File: src/rtl/cvd_pkg.sv
`default_nettype none
// ============================================================================
// cvd_pkg : shared coordinate type, hit FSM states and sprite/projectile sizes
// Revision: 1.0
// ============================================================================
package cvd_pkg;

   typedef logic [10:0] coord_t;

   typedef enum logic [1:0] {
      READY    = 2'd0,
      HIT      = 2'd1,
      COOLDOWN = 2'd2
   } hit_state_t;

   localparam int CVD_SPRITE_W = 64;
   localparam int CVD_SPRITE_H = 64;
   localparam int CVD_PROJ_W   = 16;
   localparam int CVD_PROJ_H   = 16;

   // A zero-frame window still needs a 1-bit counter
   function automatic int cnt_width(input int frames);
      return (frames > 0) ? $clog2(frames + 1) : 1;
   endfunction

endpackage
`default_nettype wire

File: src/rtl/hit_generator_if.sv
`default_nettype none
// ============================================================================
// hit_generator_if : positions/frame timing in, damage and clear pulses out
// Revision: 1.0
// ============================================================================
interface hit_generator_if;
   import cvd_pkg::*;

   logic   frame_tick;
   logic   game_active;
   coord_t cat_x, cat_y;
   coord_t dog_x, dog_y;
   logic   proj_cat_vld;
   coord_t proj_cat_x, proj_cat_y;
   logic   proj_dog_vld;
   coord_t proj_dog_x, proj_dog_y;
   logic   hit_cat, hit_dog;
   logic   proj_cat_clr, proj_dog_clr;
   logic   invuln_cat, invuln_dog;

   modport master (
      output frame_tick, game_active, cat_x, cat_y, dog_x, dog_y,
             proj_cat_vld, proj_cat_x, proj_cat_y,
             proj_dog_vld, proj_dog_x, proj_dog_y,
      input  hit_cat, hit_dog, proj_cat_clr, proj_dog_clr, invuln_cat, invuln_dog
   );

   modport slave (
      input  frame_tick, game_active, cat_x, cat_y, dog_x, dog_y,
             proj_cat_vld, proj_cat_x, proj_cat_y,
             proj_dog_vld, proj_dog_x, proj_dog_y,
      output hit_cat, hit_dog, proj_cat_clr, proj_dog_clr, invuln_cat, invuln_dog
   );

endinterface
`default_nettype wire

File: src/rtl/hit_channel.sv
`default_nettype none
// ============================================================================
// hit_channel : one victim's AABB test, READY/HIT/COOLDOWN FSM and cooldown
// Revision: 1.0
// ============================================================================
module hit_channel
   import cvd_pkg::*;
#(
   parameter int SPRITE_W      = CVD_SPRITE_W,
   parameter int SPRITE_H      = CVD_SPRITE_H,
   parameter int PROJ_W        = CVD_PROJ_W,
   parameter int PROJ_H        = CVD_PROJ_H,
   parameter int INVULN_FRAMES = 30
) (
   input  logic   clk,
   input  logic   rst_n,
   input  logic   frame_tick_i,
   input  logic   game_active_i,
   input  coord_t vic_x_i,
   input  coord_t vic_y_i,
   input  logic   proj_vld_i,
   input  coord_t proj_x_i,
   input  coord_t proj_y_i,
   output logic   hit_o,
   output logic   clr_o,
   output logic   invuln_o
);

   localparam int         CW          = cnt_width(INVULN_FRAMES);
   localparam logic [1:0] ST_READY    = READY;
   localparam logic [1:0] ST_HIT      = HIT;
   localparam logic [1:0] ST_COOLDOWN = COOLDOWN;

   logic [1:0]    state_q, state_d;
   logic [CW-1:0] cnt_q, cnt_d;
   logic          hit_q, invuln_q;

   logic [11:0] w_px, w_py, w_sx, w_sy;
   logic        w_overlap;

   // Zero-extend before adding so boxes near the right/bottom edge never wrap
   assign w_px = {1'b0, proj_x_i};
   assign w_py = {1'b0, proj_y_i};
   assign w_sx = {1'b0, vic_x_i};
   assign w_sy = {1'b0, vic_y_i};

   assign w_overlap = (w_px < w_sx + 12'(SPRITE_W)) && (w_px + 12'(PROJ_W) > w_sx) &&
                      (w_py < w_sy + 12'(SPRITE_H)) && (w_py + 12'(PROJ_H) > w_sy);

   always_comb begin
      state_d = state_q;
      cnt_d   = cnt_q;
      if (!game_active_i) begin
         state_d = ST_READY;
         cnt_d   = '0;
      end else begin
         case (state_q)
            ST_READY: begin
               if (frame_tick_i && proj_vld_i && w_overlap)
                  state_d = ST_HIT;
            end
            ST_HIT: begin
               cnt_d   = CW'(INVULN_FRAMES);
               state_d = (INVULN_FRAMES == 0) ? ST_READY : ST_COOLDOWN;
            end
            ST_COOLDOWN: begin
               // The expiring tick is consumed here, so it can never also hit
               if (frame_tick_i) begin
                  cnt_d = cnt_q - CW'(1);
                  if (cnt_q <= CW'(1))
                     state_d = ST_READY;
               end
            end
            default: begin
               state_d = ST_READY;
               cnt_d   = '0;
            end
         endcase
      end
   end

   always_ff @(posedge clk or negedge rst_n) begin
      if (!rst_n) begin
         state_q  <= ST_READY;
         cnt_q    <= '0;
         hit_q    <= 1'b0;
         invuln_q <= 1'b0;
      end else begin
         state_q  <= state_d;
         cnt_q    <= cnt_d;
         hit_q    <= (state_d == ST_HIT);
         invuln_q <= (state_d == ST_COOLDOWN);
      end
   end

   assign hit_o    = hit_q;
   assign clr_o    = hit_q;
   assign invuln_o = invuln_q;

endmodule
`default_nettype wire

File: src/rtl/hit_generator.sv
`default_nettype none
// ============================================================================
// hit_generator : per-frame projectile-vs-character hit detection, two channels
// Revision: 1.0
// ============================================================================
module hit_generator
   import cvd_pkg::*;
#(
   parameter int SPRITE_W      = CVD_SPRITE_W,
   parameter int SPRITE_H      = CVD_SPRITE_H,
   parameter int PROJ_W        = CVD_PROJ_W,
   parameter int PROJ_H        = CVD_PROJ_H,
   parameter int INVULN_FRAMES = 30
) (
   input  logic          clk,
   input  logic          rst_n,
   hit_generator_if.slave bus
);

   // Cat is struck by the dog's projectile
   hit_channel #(
      .SPRITE_W(SPRITE_W), .SPRITE_H(SPRITE_H),
      .PROJ_W(PROJ_W), .PROJ_H(PROJ_H), .INVULN_FRAMES(INVULN_FRAMES)
   ) u_cat_ch (
      .clk          (clk),
      .rst_n        (rst_n),
      .frame_tick_i (bus.frame_tick),
      .game_active_i(bus.game_active),
      .vic_x_i      (bus.cat_x),
      .vic_y_i      (bus.cat_y),
      .proj_vld_i   (bus.proj_dog_vld),
      .proj_x_i     (bus.proj_dog_x),
      .proj_y_i     (bus.proj_dog_y),
      .hit_o        (bus.hit_cat),
      .clr_o        (bus.proj_dog_clr),
      .invuln_o     (bus.invuln_cat)
   );

   hit_channel #(
      .SPRITE_W(SPRITE_W), .SPRITE_H(SPRITE_H),
      .PROJ_W(PROJ_W), .PROJ_H(PROJ_H), .INVULN_FRAMES(INVULN_FRAMES)
   ) u_dog_ch (
      .clk          (clk),
      .rst_n        (rst_n),
      .frame_tick_i (bus.frame_tick),
      .game_active_i(bus.game_active),
      .vic_x_i      (bus.dog_x),
      .vic_y_i      (bus.dog_y),
      .proj_vld_i   (bus.proj_cat_vld),
      .proj_x_i     (bus.proj_cat_x),
      .proj_y_i     (bus.proj_cat_y),
      .hit_o        (bus.hit_dog),
      .clr_o        (bus.proj_cat_clr),
      .invuln_o     (bus.invuln_dog)
   );

endmodule
`default_nettype wire

File: src/flat_wrapper.sv
// flat-port wrapper written by rule: the top's interface ports become plain ports
module hit_generator_flat import cvd_pkg::*;
#(
   parameter int SPRITE_W      = CVD_SPRITE_W,
   parameter int SPRITE_H      = CVD_SPRITE_H,
   parameter int PROJ_W        = CVD_PROJ_W,
   parameter int PROJ_H        = CVD_PROJ_H,
   parameter int INVULN_FRAMES = 30
)
  (clk, rst_n, bus_frame_tick, bus_game_active, bus_cat_x, bus_cat_y, bus_dog_x, bus_dog_y, bus_proj_cat_vld, bus_proj_cat_x, bus_proj_cat_y, bus_proj_dog_vld, bus_proj_dog_x, bus_proj_dog_y, bus_hit_cat, bus_hit_dog, bus_proj_cat_clr, bus_proj_dog_clr, bus_invuln_cat, bus_invuln_dog);
  hit_generator_if bus_i ();
  input  logic clk;
  input  logic rst_n;
  input wire logic [$bits(bus_i.frame_tick)-1:0] bus_frame_tick;
  input wire logic [$bits(bus_i.game_active)-1:0] bus_game_active;
  input wire logic [$bits(bus_i.cat_x)-1:0] bus_cat_x;
  input wire logic [$bits(bus_i.cat_y)-1:0] bus_cat_y;
  input wire logic [$bits(bus_i.dog_x)-1:0] bus_dog_x;
  input wire logic [$bits(bus_i.dog_y)-1:0] bus_dog_y;
  input wire logic [$bits(bus_i.proj_cat_vld)-1:0] bus_proj_cat_vld;
  input wire logic [$bits(bus_i.proj_cat_x)-1:0] bus_proj_cat_x;
  input wire logic [$bits(bus_i.proj_cat_y)-1:0] bus_proj_cat_y;
  input wire logic [$bits(bus_i.proj_dog_vld)-1:0] bus_proj_dog_vld;
  input wire logic [$bits(bus_i.proj_dog_x)-1:0] bus_proj_dog_x;
  input wire logic [$bits(bus_i.proj_dog_y)-1:0] bus_proj_dog_y;
  output wire logic [$bits(bus_i.hit_cat)-1:0] bus_hit_cat;
  output wire logic [$bits(bus_i.hit_dog)-1:0] bus_hit_dog;
  output wire logic [$bits(bus_i.proj_cat_clr)-1:0] bus_proj_cat_clr;
  output wire logic [$bits(bus_i.proj_dog_clr)-1:0] bus_proj_dog_clr;
  output wire logic [$bits(bus_i.invuln_cat)-1:0] bus_invuln_cat;
  output wire logic [$bits(bus_i.invuln_dog)-1:0] bus_invuln_dog;
  assign bus_i.frame_tick = bus_frame_tick;
  assign bus_i.game_active = bus_game_active;
  assign bus_i.cat_x = bus_cat_x;
  assign bus_i.cat_y = bus_cat_y;
  assign bus_i.dog_x = bus_dog_x;
  assign bus_i.dog_y = bus_dog_y;
  assign bus_i.proj_cat_vld = bus_proj_cat_vld;
  assign bus_i.proj_cat_x = bus_proj_cat_x;
  assign bus_i.proj_cat_y = bus_proj_cat_y;
  assign bus_i.proj_dog_vld = bus_proj_dog_vld;
  assign bus_i.proj_dog_x = bus_proj_dog_x;
  assign bus_i.proj_dog_y = bus_proj_dog_y;
  assign bus_hit_cat = bus_i.hit_cat;
  assign bus_hit_dog = bus_i.hit_dog;
  assign bus_proj_cat_clr = bus_i.proj_cat_clr;
  assign bus_proj_dog_clr = bus_i.proj_dog_clr;
  assign bus_invuln_cat = bus_i.invuln_cat;
  assign bus_invuln_dog = bus_i.invuln_dog;
  hit_generator #(.SPRITE_W(SPRITE_W), .SPRITE_H(SPRITE_H), .PROJ_W(PROJ_W), .PROJ_H(PROJ_H), .INVULN_FRAMES(INVULN_FRAMES)) u_core (.clk(clk), .rst_n(rst_n), .bus(bus_i));
endmodule
File: config.mk
export PLATFORM = asap7
export DESIGN_NAME = hit_generator_flat
export DESIGN_NICKNAME = d
export VERILOG_FILES = /design/src/rtl/cvd_pkg.sv /design/src/rtl/hit_generator_if.sv /design/src/rtl/hit_channel.sv /design/src/rtl/hit_generator.sv /design/src/flat_wrapper.sv
export SDC_FILE = /design/constraint.sdc
export NUM_CORES = 1
export LEC_CHECK = 0
export BUFFER_PORTS_ARGS = -buffer_cell BUFx2_ASAP7_75t_R
export CORE_MARGIN = 1
export CORE_UTILIZATION = 60
export CORNER = TC
export CTS_CLUSTER_DIAMETER = 20
export CTS_CLUSTER_SIZE = 28
export DETAILED_ROUTE_END_ITERATION = 10
export PLACE_DENSITY = 0.92
export SLEW_MARGIN = 25
export SYNTH_ARGS = -nofsm -noshare
export SYNTH_HDL_FRONTEND = slang
export SYNTH_HIERARCHICAL = 1
export SYNTH_MINIMUM_KEEP_SIZE = 0
export SYNTH_SLANG_ARGS = --single-unit
export TNS_END_PERCENT = 10
File: constraint.sdc
# times in ps, capacitances in fF
create_clock -name clk -period 660 [get_ports clk]
set_clock_uncertainty 15 [all_clocks]
set_input_delay 66 -clock clk [delete_from_list [all_inputs] [get_ports clk]]
set_output_delay 66 -clock clk [all_outputs]
set_load 2 [all_outputs]
Word level (Yosys, flattened, before mapping)
Index checks and enable logic that the tools add are counted.
Widths: inputs -> output; s select.
{ "word_totals": {"register_bits": 18, "input_bits": 94, "output_inout_bits": 6, "wordCells": 70} }
{ "op_classes": {"add_sub_neg": 10, "n_lt_le_gt_ge": 10, "n_eq_ne": 12, "mux": 16, "n_reduce_logical": 14} }
{ "op_table": {"columns": ["cell", "n"], "rows": [
  ["$add 11x5->12 const B", 4],
  ["$add 11x7->12 const B", 4],
  ["$gt 12x11->1", 4],
  ["$lt 11x12->1", 4],
  ["$pmux 5 s3", 2],
  ["$mux 5", 4],
  ["$mux 2", 8],
  ["$pmux 2 s3", 2],
  ["$le 5x1->1 const B", 2],
  ["$logic_and 1x1->1", 10],
  ["$sub 5x1->5 const B", 2],
  ["$eq 2x1->1 const B", 4],
  ["$eq 2x2->1 const B", 4],
  ["$ne 3x3->1 const B", 2],
  ["$logic_not 2->1", 2],
  ["$ne 2x2->1 const B", 2],
  ["$reduce_and 2->1", 2]
]} }

Depth between registers and ports, before layout
Gate-level depths: netlist of the first run.
{ "depth": {"ltp_word": 10, "ltp_mapped": 9, "depth_no_buf": 7} }

Cells and area by module
The synthesis of the first run kept the hierarchy.
{ "by_module_without_submodules": {"columns": ["mod", "instances", "cells_each", "area_each_um2", "seq_area_each_um2"], "rows": [
  ["hit_channel", 2, 264, 27.892, 2.654]
]} }

Worst setup path after synthesis of the first run
OpenSTA, ideal clock, no wires.
{ "synth_path": {"path_type": "input-to-reg", "startpoint": "in bus_proj_dog_y[7]", "endpoint": "reg u_core.u_cat_ch.hit_q (netlist: u_core/u_cat_ch/clr_o)", "setup_time_ps": 22.0, "t_arrival_ps": 333.3, "required_ps": 623.0, "setup_slack_ps": 289.7, "path_stages": 7, "n_path_buf": 0, "cell_sequence": "AND4x1 -> AND3x1 -> FAx1 -> AO221x1 -> OR3x1 -> AND4x2 -> AND5x2"} }
{ "synth_via": {"elab_chain_cells": 8, "word_cells_on_any_way": 10, "classes_between": "add/sub (1); order compare (2); eq/ne (1); mux (3); reduce/logical (3)"} }
{ "synth_lines": {"columns": ["item", "line", "source"], "rows": [
  ["from (decl)", "flat_wrapper.sv:25", "input wire logic [$bits(bus_i.proj_dog_y)-1:0] bus_proj_dog_y;"],
  ["$add 11x5->12 / $lt 11x12->1 (equally long branches)", "hit_channel.sv:48", "(w_py < w_sy + 12'(SPRITE_H)) && (w_py + 12'(PROJ_H) > w_sy);"],
  ["$gt 12x11->1 / $logic_and 1x1->1 (equally long branches)", "hit_channel.sv:48, hit_channel.sv:47", null],
  ["$logic_and 1x1->1 (*)", "hit_channel.sv:48", null],
  ["$logic_and 1x1->1 (*)", "hit_channel.sv:59", "if (frame_tick_i && proj_vld_i && w_overlap)"],
  ["$mux 2 (*)", "hit_channel.sv:59", null],
  ["$pmux 2 s3 (*)", "hit_channel.sv:57", "case (state_q)"],
  ["$mux 2 (*)", "hit_channel.sv:53", "if (!game_active_i) begin"],
  ["net u_core.u_cat_ch.state_d[0]", "hit_channel.sv:34", "logic [1:0] state_q, state_d;"],
  ["$eq 2x1->1 (*)", "hit_channel.sv:91", "hit_q <= (state_d == ST_HIT);"],
  ["to (signal assigned)", "hit_channel.sv:91", null],
  ["to (decl)", "hit_channel.sv:36", "logic hit_q, invuln_q;"]
]} }
The timed path passes the listed nets; every way through them passes the cells marked *.
A chain may end at the register's enable or synchronous reset.

Worst setup path after layout of the first run
{ "layout_path": {"startpoint": "in bus_proj_cat_y[4]", "endpoint": "reg u_core.u_dog_ch.hit_q (netlist: u_core/u_dog_ch/clr_o)"} }
{ "layout_via": {"elab_chain_cells": 8, "word_cells_on_any_way": 10, "classes_between": "add/sub (1); order compare (2); eq/ne (1); mux (3); reduce/logical (3)"} }
{ "layout_lines": {"columns": ["item", "line", "source"], "rows": [
  ["from (decl)", "flat_wrapper.sv:22", "input wire logic [$bits(bus_i.proj_cat_y)-1:0] bus_proj_cat_y;"],
  ["$add 11x5->12 / $lt 11x12->1 (equally long branches)", "hit_channel.sv:48", null],
  ["$gt 12x11->1 / $logic_and 1x1->1 (equally long branches)", "hit_channel.sv:48, hit_channel.sv:47", null],
  ["$logic_and 1x1->1 (*)", "hit_channel.sv:48", null],
  ["$logic_and 1x1->1 (*)", "hit_channel.sv:59", null],
  ["$mux 2 (*)", "hit_channel.sv:59", null],
  ["$pmux 2 s3 (*)", "hit_channel.sv:57", null],
  ["$mux 2 (*)", "hit_channel.sv:53", null],
  ["net u_core.u_dog_ch.state_d[0]", "hit_channel.sv:34", null],
  ["$eq 2x1->1 (*)", "hit_channel.sv:91", null],
  ["to (signal assigned)", "hit_channel.sv:91", null],
  ["to (decl)", "hit_channel.sv:36", null]
]} }
Marked as above.

==> results of run 1 <==
## how the worst max path moves through the flow
stage,from,endpoint,slack (ps),cells after the start
2_1_floorplan,bus_proj_dog_y[7],u_core/u_cat_ch/clr_o,290,7
3_3_place_gp,bus_proj_dog_y[4],u_core/u_cat_ch/clr_o,256,8
3_5_place_dp,bus_proj_cat_y[4],u_core/u_dog_ch/clr_o,244,8
4_1_cts,bus_proj_dog_y[4],u_core/u_cat_ch/clr_o,293,8
5_1_grt,bus_proj_cat_y[4],u_core/u_dog_ch/clr_o,279,8
6_report,bus_proj_cat_y[4],u_core/u_dog_ch/clr_o,291,8
## layout make-up
type / count / area, sq um
clock buffers: 4 / 0.394
fillers: 502 / 26.9
inverters: 86 / 3.76
multi-input cells: 404 / 44.6
flip-flops and latches: 14 / 5.31
well taps: 70 / 2.04
tie cells: 14 / 0.612
repair buffers: 99 / 7.22
## synthesized netlist by cell type
master,number
XNOR2x2,28
AOI21x1,12
INVx1,86
OR4x1,12
OAI21x1,16
XOR2x2,22
AND5x2,2
OA211x2,10
AND5x1,2
OR2x2,10
AO22x1,6
BUFx2,16
NOR3x1,6
FAx1,2
AND4x1,14
TIEHIx1,2
OAI22x1,2
NAND2x1,30
NOR2x1,10
OR5x1,6
AO21x1,44
AND3x1,24
NAND3x1,2
AND4x2,2
DFFASRHQNx1,14
OA222x2,2
MAJx2,10
AO32x1,6
AND2x2,38
AO221x1,14
OA21x2,42
OR3x1,30
BUFx6f,6
## power groups by stage
stage	combinational [uW]	clock (uW)	sequential (uW)
after detailed placement	89.2	0	20.1
after global routing	93.8	19.0	19.7
final	89.7	18.4	19.6
after floorplan	69.6	0	19.8
after global placement	87.3	0	20.1
after CTS	89.4	18.2	19.6
## cells by family after synthesis
| logic type | after synthesis |
|---|---|
| DFF | 14 |
| xor gates and xnor gates | 50 |
| and+or+nand+nor | 188 |
| other | 2 |
| AOI/OAI and AO/OA | 154 |
| adders and majority gates | 12 |
| buffers and inverters | 108 |
## cells in the final DEF (no fill, tap or decap)
cell type      n
BUFx2        102
INVx1         86
AO21x1        44
OA21x2        42
AND2x2        38
NAND2x1       30
OR3x1         30
XNOR2x2       28
AND3x1        24
XOR2x2        22
OAI21x1       16
AND4x1        14
AO221x1       14
DFFASRHQNx1   14
TIEHIx1       14
AOI21x1       12
OR4x1         12
MAJx2         10
NOR2x1        10
OR2x2         10
OA211x2       10
AO22x1         6
OR5x1          6
AO32x1         6
NOR3x1         6
OAI22x1        2
OA222x2        2
NAND3x1        2
AND4x2         2
AND5x2         2
AND5x1         2
FAx1           2
BUFx8          1
## stage by stage
| stage | hold slack, ps | power, uW | std cells | area, sq um |
|---|---|---|---|---|
| finish | 5.73 | 128 | 691 | 63.9 |
| CTS | 7.23 | 127 | 691 | 63.9 |
| global placement | 59.0 | 107 | 687 | 63.5 |
| detailed placement | 59.3 | 109 | 687 | 63.5 |
| floorplan | 29.8 | 89.3 | 540 | 56.3 |
| global route | 6.66 | 133 | 691 | 63.9 |
## registers in the layout, indices dropped and copies added (netlist names)
name,cells
u_core/u_dog_ch/cnt_q,5
u_core/u_cat_ch/invuln_o,1
u_core/u_dog_ch/clr_o,1
u_core/u_cat_ch/cnt_q,5
u_core/u_dog_ch/invuln_o,1
u_core/u_cat_ch/clr_o,1
## worst max-delay path: stages
cell and delay [ps]:
BUFx2 23, AND4x1 52, AND3x1 40, FAx1 64, AO221x1 40, OR3x1 20, AND4x2 33, AND5x2 40
## layer usage
layer | GRT usage | vias up | routed length, um
M1 | - | 2017 | -
M3 | 0.222 | 317 | 570
M7 | 0 | - | 0
M5 | 0.0380 | 0 | 78
M2 | 0.213 | 2620 | 380
M6 | 0 | 0 | 0
M4 | 0.0157 | 74 | 104
==> summary.txt, run 1 <==
Core Box Area - 90.8 sq um
cell accounting for the most synthesized area - DFFASRHQNx1
post-synthesis share of cell area spent on xor and xnor gates - 0.144
worst setup path category - input pin to flop
source of the worst register-to-register timing path - u_core/u_cat_ch/clr_o
Switching Power - 52.6 uW
die height - 11.6 um
final setup violating endpoints - 0
sum of routed wire length over all layers - 1130 um
register-to-register setup slack - 410 ps
number of remaining DRC errors - 0
number of diodes - 0
net count of the finished layout - 718
Vias/cell - 7.28
compound-cell area share of the yosys netlist - 0.300
H-tree Lvls - 1
number of rows in the core area - 35
average footprint of a synthesized cell - 0.106 sq um
cell at the root of the clock tree - BUFx2
count of endpoints failing hold in the final timing report - 0
peak supply drop - 0.889 mV
fin. max-slew vios - 0
end of the worst register-to-register path - u_core/u_cat_ch/clr_o
placer congestion estimate - 0.554
share of power burned in combinational logic - 0.702
post-DR wirelength/cell - 1.64 um
Worst Max-Slew Pin Slew - 73.3 ps
vias in the first global route - 4931
count of buffers inserted at the top-level ports - 99
number of warnings issued by yosys - 35
CTS tree - built
depth of the worst register-to-register path - 4
Congestion Overflow GR - 0
part of the cycle the worst path needs - 0.558
share of synthesized area occupied by flip-flops and latches - 0.0951
remaining antenna violation count after routing - 0
net switching fraction of the power - 0.412
ratio of cells with drive above 1 in the final layout - 0.433
final period demand of the worst path - 369 ps
sequential group share of total power - 0.153
Post-CTS Hold Buffers - 0
top-level I/O count - 100
Vias - 5028
Initial Util - 0.614
Synth area leaders - DFFASRHQNx1, XNOR2x2, OA21x2, AO21x1, INVx1
clock tree buffer depth - 2
pin count of the biggest net entering global routing - 15
Pwr per Cell Area - 2000 nW/um^2
Achievable Freq - 2.71 GHz
WP data required - 671 ps
width of the die - 11.6 um
outcome - finished clean
distinct cell type count after synthesis - 33
area overhead of the layout relative to synthesis - 14.6%
pre-CTS setup slack - 244 ps
Rel. slew slack - 0.771
area fraction in and, or, nand and nor cells after synthesis - 0.325
clock share of power - 0.144
Reg clk slew, reported paths - 28 ps
arrival time of data at the critical path endpoint - 380 ps
Worst Setup Start Kind - input pin
min-delay worst type - input pin to async pin
share of the synthesized area in the top cell type - 0.0951
first-pass GRT wire length - 1930 um
Worst Slack Setup Final - 291 ps
Post CTS Setup Buffer Count - 0
largest family of logic cells by synthesized area - simple AND/OR/NAND/NOR gates
post-synthesis cell count - 528
total global routing track utilization - 0.101
utilization of the core after routing - 0.704
Cell Int Power - 75.1 uW
crit-path max FO - 7
area share of fa/ha/maj cells after synthesis - 0.0308
initial detailed-routing violation count - 98
count of maximum capacitance violations - 0
Netlist Area Pre-Place - 55.8 sq um
type of destination of the critical path - flop
full die area - 136 sq um
post_cts resized - 0
Skew-Pair Late Insertion Delay - 44 ps
LEAKAGE - 0.0473 uW
total CTS buffers - 3
total clock sinks - 14
RSZ-0062 raised after global routing - no
final sum of negative setup slack - 0 ps
synthesized flop and latch total - 14
number of iterations in the first detailed-routing pass - 3
Detail Placement HPWL - 994 um
Note: power is estimated with default switching activity, not from simulation.
==> run 2, diff against run 1 <==
--- a/config.mk
+++ b/config.mk
@@ -7,12 +7,12 @@
 export LEC_CHECK = 0
 export BUFFER_PORTS_ARGS = -buffer_cell BUFx2_ASAP7_75t_R
 export CORE_MARGIN = 1
-export CORE_UTILIZATION = 60
+export CORE_UTILIZATION = 57
 export CORNER = TC
 export CTS_CLUSTER_DIAMETER = 20
 export CTS_CLUSTER_SIZE = 28
 export DETAILED_ROUTE_END_ITERATION = 10
-export PLACE_DENSITY = 0.92
+export PLACE_DENSITY = 0.88
 export SLEW_MARGIN = 25
 export SYNTH_ARGS = -nofsm -noshare
 export SYNTH_HDL_FRONTEND = slang
==> constraint.sdc (replaced) <==
# times in ps, capacitances in fF
create_clock -name clk -period 352 [get_ports clk]
set_clock_uncertainty 15 [all_clocks]
set_input_delay 35.2 -clock clk [delete_from_list [all_inputs] [get_ports clk]]
set_output_delay 35.2 -clock clk [all_outputs]
set_load 2 [all_outputs]
==> run 2 against run 1 <==
First-iteration DRC count grew 41%. Power up 83%. Flip-flop and latch count did not move. Count of clock-buffer cells in the layout is 1 lower. Worst setup slack got worse by 240 ps. Die area grew 4.3%. Worst hold slack gained 4.9 ps. Critical path depth rose by 1. Cell area is 3.1% higher. Critical path type unchanged. Largest power group unchanged.
==> summary.txt, run 2 (synthesized netlist as in run 1, its figures left out) <==
sum of routed wire length over all layers - 1160 um (was 1130 um)
count of endpoints failing hold in the final timing report - 0 (unchanged)
width of the die - 11.9 um (was 11.6 um)
fin. max-slew vios - 0 (unchanged)
crit-path max FO - 3 (was 7)
WP data required - 360 ps (was 671 ps)
# placed instances - 711 (was 687)
min-delay worst type - input pin to flop (was input pin to async pin)
Detail Placement HPWL - 1020 um (was 994 um)
final setup violating endpoints - 0 (unchanged)
Skew-Pair Late Insertion Delay - 41 ps (was 44 ps)
worst setup path category - input pin to flop (unchanged)
Worst Max-Slew Pin Slew - 73.0 ps (was 73.3 ps)
Worst Setup Start Kind - input pin (unchanged)
die height - 11.9 um (was 11.6 um)
global routing usage on M4 - 0.0214 (was 0.0157)
count of maximum capacitance violations - 0 (unchanged)
M3 routing resource usage after global routing - 0.235 (was 0.222)
outcome - finished clean (unchanged)
peak supply drop - 1.93 mV (was 0.889 mV)
number of diodes - 0 (unchanged)
part of the cycle the worst path needs - 0.856
total global routing track utilization - 0.100 (was 0.101)
crit-path max cell delay - 56 ps (was 64 ps)
number of rows in the core area - 36 (was 35)
Max stage delay cell, worst path - FAx1 (unchanged)
total clock sinks - 14 (unchanged)
M4 wire length - 109 um (was 104 um)
list of cells traversed by the critical path - BUFx2 -> AND4x1 -> AND3x1 -> FAx1 -> BUFx3 -> OR4x1 -> AND3x1 -> OAI21x1 -> AND5x2 (was BUFx2 -> AND4x1 -> AND3x1 -> FAx1 -> AO221x1 -> OR3x1 -> AND4x2 -> AND5x2)
Pwr per Cell Area - 3540 nW/um^2 (was 2000 nW/um^2)
type of destination of the critical path - flop (unchanged)
Worst Slack Setup Final - 50.9 ps (was 291 ps)
global-route layer with the greatest usage - M3 (unchanged)
area overhead of the layout relative to synthesis - 18.1% (was 14.6%)
Hold Startpoint - bus_game_active
Initial Util - 0.584 (was 0.614)
Post CTS Setup Buffer Count - 0 (unchanged)
Post-CTS Hold Buffers - 2 (was 0)
post-DR wirelength/cell - 1.62 um (was 1.64 um)
first-pass GRT wire length - 1960 um (was 1930 um)
arrival time of data at the critical path endpoint - 309 ps (was 380 ps)
RSZ-0062 raised after global routing - no (unchanged)
final sum of negative setup slack - 0 ps (unchanged)
most frequent CP cell - AND3x1
depth of the worst register-to-register path - 4 (unchanged)
full die area - 141 sq um (was 136 sq um)
Vias/cell - 7.01 (was 7.28)
top-level I/O count - 100 (unchanged)
remaining antenna violation count after routing - 0 (unchanged)
initial detailed-routing violation count - 138 (was 98)
Achievable Freq - 3.32 GHz
ratio of cells with drive above 1 in the final layout - 0.453 (was 0.433)
clock tree buffer depth - 2 (unchanged)
post_cts resized - 0 (unchanged)
Reg clk slew, reported paths - 23 ps (was 28 ps)
total CTS buffers - 3 (unchanged)
M3 Routed Length - 620 um (was 570 um)
register-to-register setup slack - 104 ps (was 410 ps)
worst hold stages - 2
pre-CTS setup slack - 6.46 ps (was 244 ps)
global routing M2 resource utilization - 0.206 (was 0.213)
H-tree Lvls - 1 (unchanged)
Core Box Area - 95.5 sq um (was 90.8 sq um)
final period demand of the worst path - 301 ps
count of buffers inserted at the top-level ports - 99 (unchanged)
commonest cells after routing, fill and taps aside - BUFx2, INVx1, AO21x1 (unchanged)
pin count of the biggest net entering global routing - 15 (unchanged)
Fill cells - 538 (was 502)
most common library cell in the layout ignoring fill and taps - BUFx2 (unchanged)
number of iterations in the first detailed-routing pass - 4 (was 3)
end point of the worst hold path - u_core/u_dog_ch/invuln_o
end of the worst register-to-register path - u_core/u_dog_ch/clr_o (was u_core/u_cat_ch/clr_o)
LEAKAGE - 0.0496 uW (was 0.0473 uW)
vias in the first global route - 5069 (was 4931)
number of remaining DRC errors - 0 (unchanged)
Congestion Overflow GR - 0 (unchanged)
biggest registers after layout - u_core/u_cat_ch/cnt_q x5, u_core/u_dog_ch/cnt_q x5 (unchanged)
source of the worst register-to-register timing path - u_core/u_dog_ch/clr_o (was u_core/u_cat_ch/clr_o)
CTS tree - built (unchanged)
Rel. slew slack - 0.772 (was 0.771)
M2 Routed Length - 379 um (was 380 um)
number of standard cells in the layout, taps in and fillers out - 716 (was 691)
placer congestion estimate - 0.589 (was 0.554)
Vias - 5020 (was 5028)
net count of the finished layout - 742 (was 718)
cell at the root of the clock tree - BUFx2 (unchanged)
==> run 2: cell count changes in the layout (fill, tap and decap cells not counted) <==
cell   change
BUFx3     +22
BUFx2      +2
BUFx8      -1
==> run 2: where the power goes <==
group,internal [uW],switching [uW]
Clock,8.83,13.3
Sequential,33.7,3.03
Combinational,94.1,80.4
==> run 2: routing by layer <==
metal,part of all wire,vias up
M1,-,2064
M2,0.33,2597
M3,0.53,292
M4,0.094,67
M5,0.043,0
M6,0,0
M7,0,-
==> run 2: worst max-delay path by stage <==
stage,from,slack (ps),cells after the start,endpoint
after detailed placement,bus_proj_cat_y[7],6,9,u_core/u_dog_ch/clr_o
after global routing,bus_proj_cat_y[6],45,9,u_core/u_dog_ch/clr_o
after CTS,bus_proj_dog_y[7],54,9,u_core/u_cat_ch/clr_o
after floorplan,bus_proj_dog_y[7],12,7,u_core/u_cat_ch/clr_o
after global placement,bus_proj_cat_x[7],11,8,u_core/u_dog_ch/clr_o
final,bus_proj_dog_y[7],51,9,u_core/u_cat_ch/clr_o
==> run 2: layout make-up <==
cell class | count | area (sq um) | share of cell area
sequential | 14 | 5.31 | 0.0806
timing repair buffer | 123 | 9.29 | 0.141
tap | 72 | 2.10 | 0.0319
multi-input combinational | 404 | 44.6 | 0.677
inverter | 86 | 3.76 | 0.0571
tie | 14 | 0.612 | 0.00930
clock buffer | 3 | 0.219 | 0.00332
==> run 2: critical path: cells and delay by family <==
| kind | cells | cell delay, ps |
|---|---|---|
| AO/OA/AOI/OAI | 1 | 11 |
| adder cells (fa/ha/maj) | 1 | 56 |
| buffers and inverters | 2 | 44 |
| AND/OR/NAND/NOR | 5 | 162 |
==> run 2: metrics by stage <==
stage / util / hold slack, ps / total power (uW) / instance area [sq um]
detailed placement: 0.686 / 28.0 / 211 / 65.5
floorplan: - / -0.963 / 167 / 56.3
finish: 0.690 / 10.7 / 233 / 65.9
global route: 0.690 / 8.76 / 243 / 65.9
global placement: 0.686 / 27.9 / 207 / 65.5
CTS: 0.690 / 9.32 / 233 / 65.9
==> run 3, diff against run 2 <==
--- a/config.mk
+++ b/config.mk
@@ -13,6 +13,7 @@
 export CTS_CLUSTER_SIZE = 28
 export DETAILED_ROUTE_END_ITERATION = 10
 export PLACE_DENSITY = 0.88
+export REMOVE_ABC_BUFFERS = 1
 export SLEW_MARGIN = 25
 export SYNTH_ARGS = -nofsm -noshare
 export SYNTH_HDL_FRONTEND = slang
==> run 3 against run 2 <==
Clock power up 54%. Utilization up 0.46 points. Combinational power about the same. Via count up 1.4%. Highest routed layer unchanged.
==> summary.txt, run 3 (synthesized netlist as in run 1, its figures left out) <==
outcome - finished clean (unchanged)
CTS tree - built (unchanged)
Worst Max-Slew Pin Slew - 72.6 ps (was 73.0 ps)
Vias/cell - 7.07 (was 7.01)
RSZ-0062 raised after global routing - no (unchanged)
worst setup path category - input pin to flop (unchanged)
Worst Setup Start Kind - input pin (unchanged)
initial detailed-routing violation count - 125 (was 138)
Detail Placement HPWL - 1030 um (was 1020 um)
die height - 11.9 um (unchanged)
arrival time of data at the critical path endpoint - 309 ps (about the same)
most frequent CP cell - AND3x1 (unchanged)
critical path startpoint - bus_proj_cat_y[7] (was bus_proj_dog_y[7])
source of the worst register-to-register timing path - u_core/u_cat_ch/clr_o (was u_core/u_dog_ch/clr_o)
M4 wire length - 127 um (was 109 um)
number of iterations in the first detailed-routing pass - 3 (was 4)
Core Box Area - 95.5 sq um (unchanged)
number of buffers and inverters on the critical path - 2 (unchanged)
Reg clk slew, reported paths - 26 ps (was 23 ps)
type of destination of the critical path - flop (unchanged)
number of remaining DRC errors - 0 (unchanged)
power consumption - 246 uW (was 233 uW)
final setup violating endpoints - 0 (unchanged)
Congestion Overflow GR - 0 (unchanged)
utilization of the core after routing - 0.694 (was 0.690)
net switching fraction of the power - 0.405 (was 0.415)
crit-path max FO - 3 (unchanged)
post_cts resized - 0 (unchanged)
fin. max-slew vios - 0 (unchanged)
M2 Routed Length - 402 um (was 379 um)
count of endpoints failing hold in the final timing report - 0 (unchanged)
remaining antenna violation count after routing - 0 (unchanged)
clock tree buffer depth - 2 (unchanged)
peak supply drop - 1.80 mV (was 1.93 mV)
number of diodes - 0 (unchanged)
placer congestion estimate - 0.547 (was 0.589)
full die area - 141 sq um (unchanged)
sequential group share of total power - 0.149 (was 0.158)
list of cells traversed by the critical path - BUFx2 -> AND4x1 -> AND3x1 -> FAx1 -> BUFx3 -> OR4x1 -> AND3x1 -> OAI21x1 -> AND5x2 (unchanged)
count of maximum capacitance violations - 0 (unchanged)
Achievable Freq - 3.36 GHz (was 3.32 GHz)
final period demand of the worst path - 298 ps (was 301 ps)
final sum of negative setup slack - 0 ps (unchanged)
top cell family by delay on the critical path - simple AND/OR/NAND/NOR gates (unchanged)
top-level I/O count - 100 (unchanged)
M3 Routed Length - 592 um (was 620 um)
most common library cell in the layout ignoring fill and taps - BUFx2 (unchanged)
number of standard cells in the layout, taps in and fillers out - 720 (was 716)
vias in the first global route - 4894 (was 5069)
width of the die - 11.9 um (unchanged)
Post CTS Setup Buffer Count - 0 (unchanged)
biggest registers after layout - u_core/u_cat_ch/cnt_q x5, u_core/u_dog_ch/cnt_q x5 (unchanged)
Vias - 5089 (was 5020)
Cell Int Power - 146 uW (was 137 uW)
Rel. slew slack - 0.773 (was 0.772)
pin count of the biggest net entering global routing - 15 (unchanged)
first-pass GRT wire length - 2010 um (was 1960 um)
Pwr per Cell Area - 3710 nW/um^2 (was 3540 nW/um^2)
Post-CTS Hold Buffers - 2 (unchanged)
Switching Power - 99.9 uW (was 96.8 uW)
total global routing track utilization - 0.103 (was 0.100)
WP data required - 363 ps (was 360 ps)
post-DR wirelength/cell - 1.64 um (was 1.62 um)
Max stage delay cell, worst path - FAx1 (unchanged)
crit-path max cell delay - 56 ps (about the same)
share of power burned in combinational logic - 0.712 (was 0.748)
number of rows in the core area - 36 (unchanged)
Initial Util - 0.584 (unchanged)
Skew-Pair Late Insertion Delay - 43 ps (was 41 ps)
net count of the finished layout - 745 (was 742)
total clock sinks - 14 (unchanged)
area overhead of the layout relative to synthesis - 18.9% (was 18.1%)
cell at the root of the clock tree - BUFx2 (unchanged)
min-delay worst type - input pin to async pin (was input pin to flop)
total CTS buffers - 3 (unchanged)
part of the cycle the worst path needs - 0.846 (was 0.856)
sum of routed wire length over all layers - 1180 um (was 1160 um)
# placed instances - 714 (was 711)
commonest cells after routing, fill and taps aside - BUFx2, INVx1, AO21x1 (unchanged)
clock share of power - 0.138 (was 0.095)
count of buffers inserted at the top-level ports - 99 (unchanged)
register-to-register setup slack - 102 ps (was 104 ps)
H-tree Lvls - 1 (unchanged)
ratio of cells with drive above 1 in the final layout - 0.457 (was 0.453)
LEAKAGE - 0.0503 uW (was 0.0496 uW)
[run 3: stage by stage]
| step | cell area (sq um) | hold WS (ps) | setup slack, ps |
|---|---|---|---|
| floorplan | 54.3 | -0.963 | 12.5 |
| detailed placement | 65.8 | 28.3 | 6.50 |
| CTS | 66.3 | 6.49 | 54.4 |
| finish | 66.3 | 7.38 | 54.2 |
| global route | 66.3 | 6.57 | 45.4 |
| global placement | 65.8 | 28.5 | 15.9 |
[run 3: power by group through the flow]
stage	Sequential (uW)	Combinational [uW]	Clock (uW)
final	36.8	175	34.1
after detailed placement	37.7	174	0
after floorplan	37.2	120	0
after global placement	37.6	170	0
after global routing	37.0	183	35.1
after CTS	36.8	175	34.2
[run 3: area by class of cell]
type,instances,area (sq um)
tie,14,0.612
multi-input combinational,404,44.6
inverter,86,3.76
sequential,14,5.31
fill,499,29.2
clock buffer,4,0.394
tap,72,2.10
timing repair buffer,126,9.55
[run 3: final timing paths]
check	endpoint	cells after the start
min in group clk	u_core/u_dog_ch/invuln_o	2
setup reg to reg	u_core/u_cat_ch/clr_o	4
hold / removal	u_core/u_cat_ch/cnt_q[2]	3
setup / recovery	u_core/u_dog_ch/clr_o	9
max in group asynchronous	u_core/u_cat_ch/clr_o	3
hold reg to reg	u_core/u_dog_ch/cnt_q[0]	1
[run 3: per-layer routing]
layer | share of wire | track usage | up-vias
M1 | - | - | 2071
M6 | 0 | 0 | 0
M7 | 0 | 0 | -
M3 | 0.50 | 0.222 | 331
M5 | 0.049 | 0.0249 | 0
M4 | 0.11 | 0.0249 | 71
M2 | 0.34 | 0.226 | 2616
[run 3: worst register-to-register path: stages (launching register included)]
cell and delay (ps):
DFFASRHQNx1 76, AND4x1 37, AND4x1 33, AND4x2 36, AND5x2 40
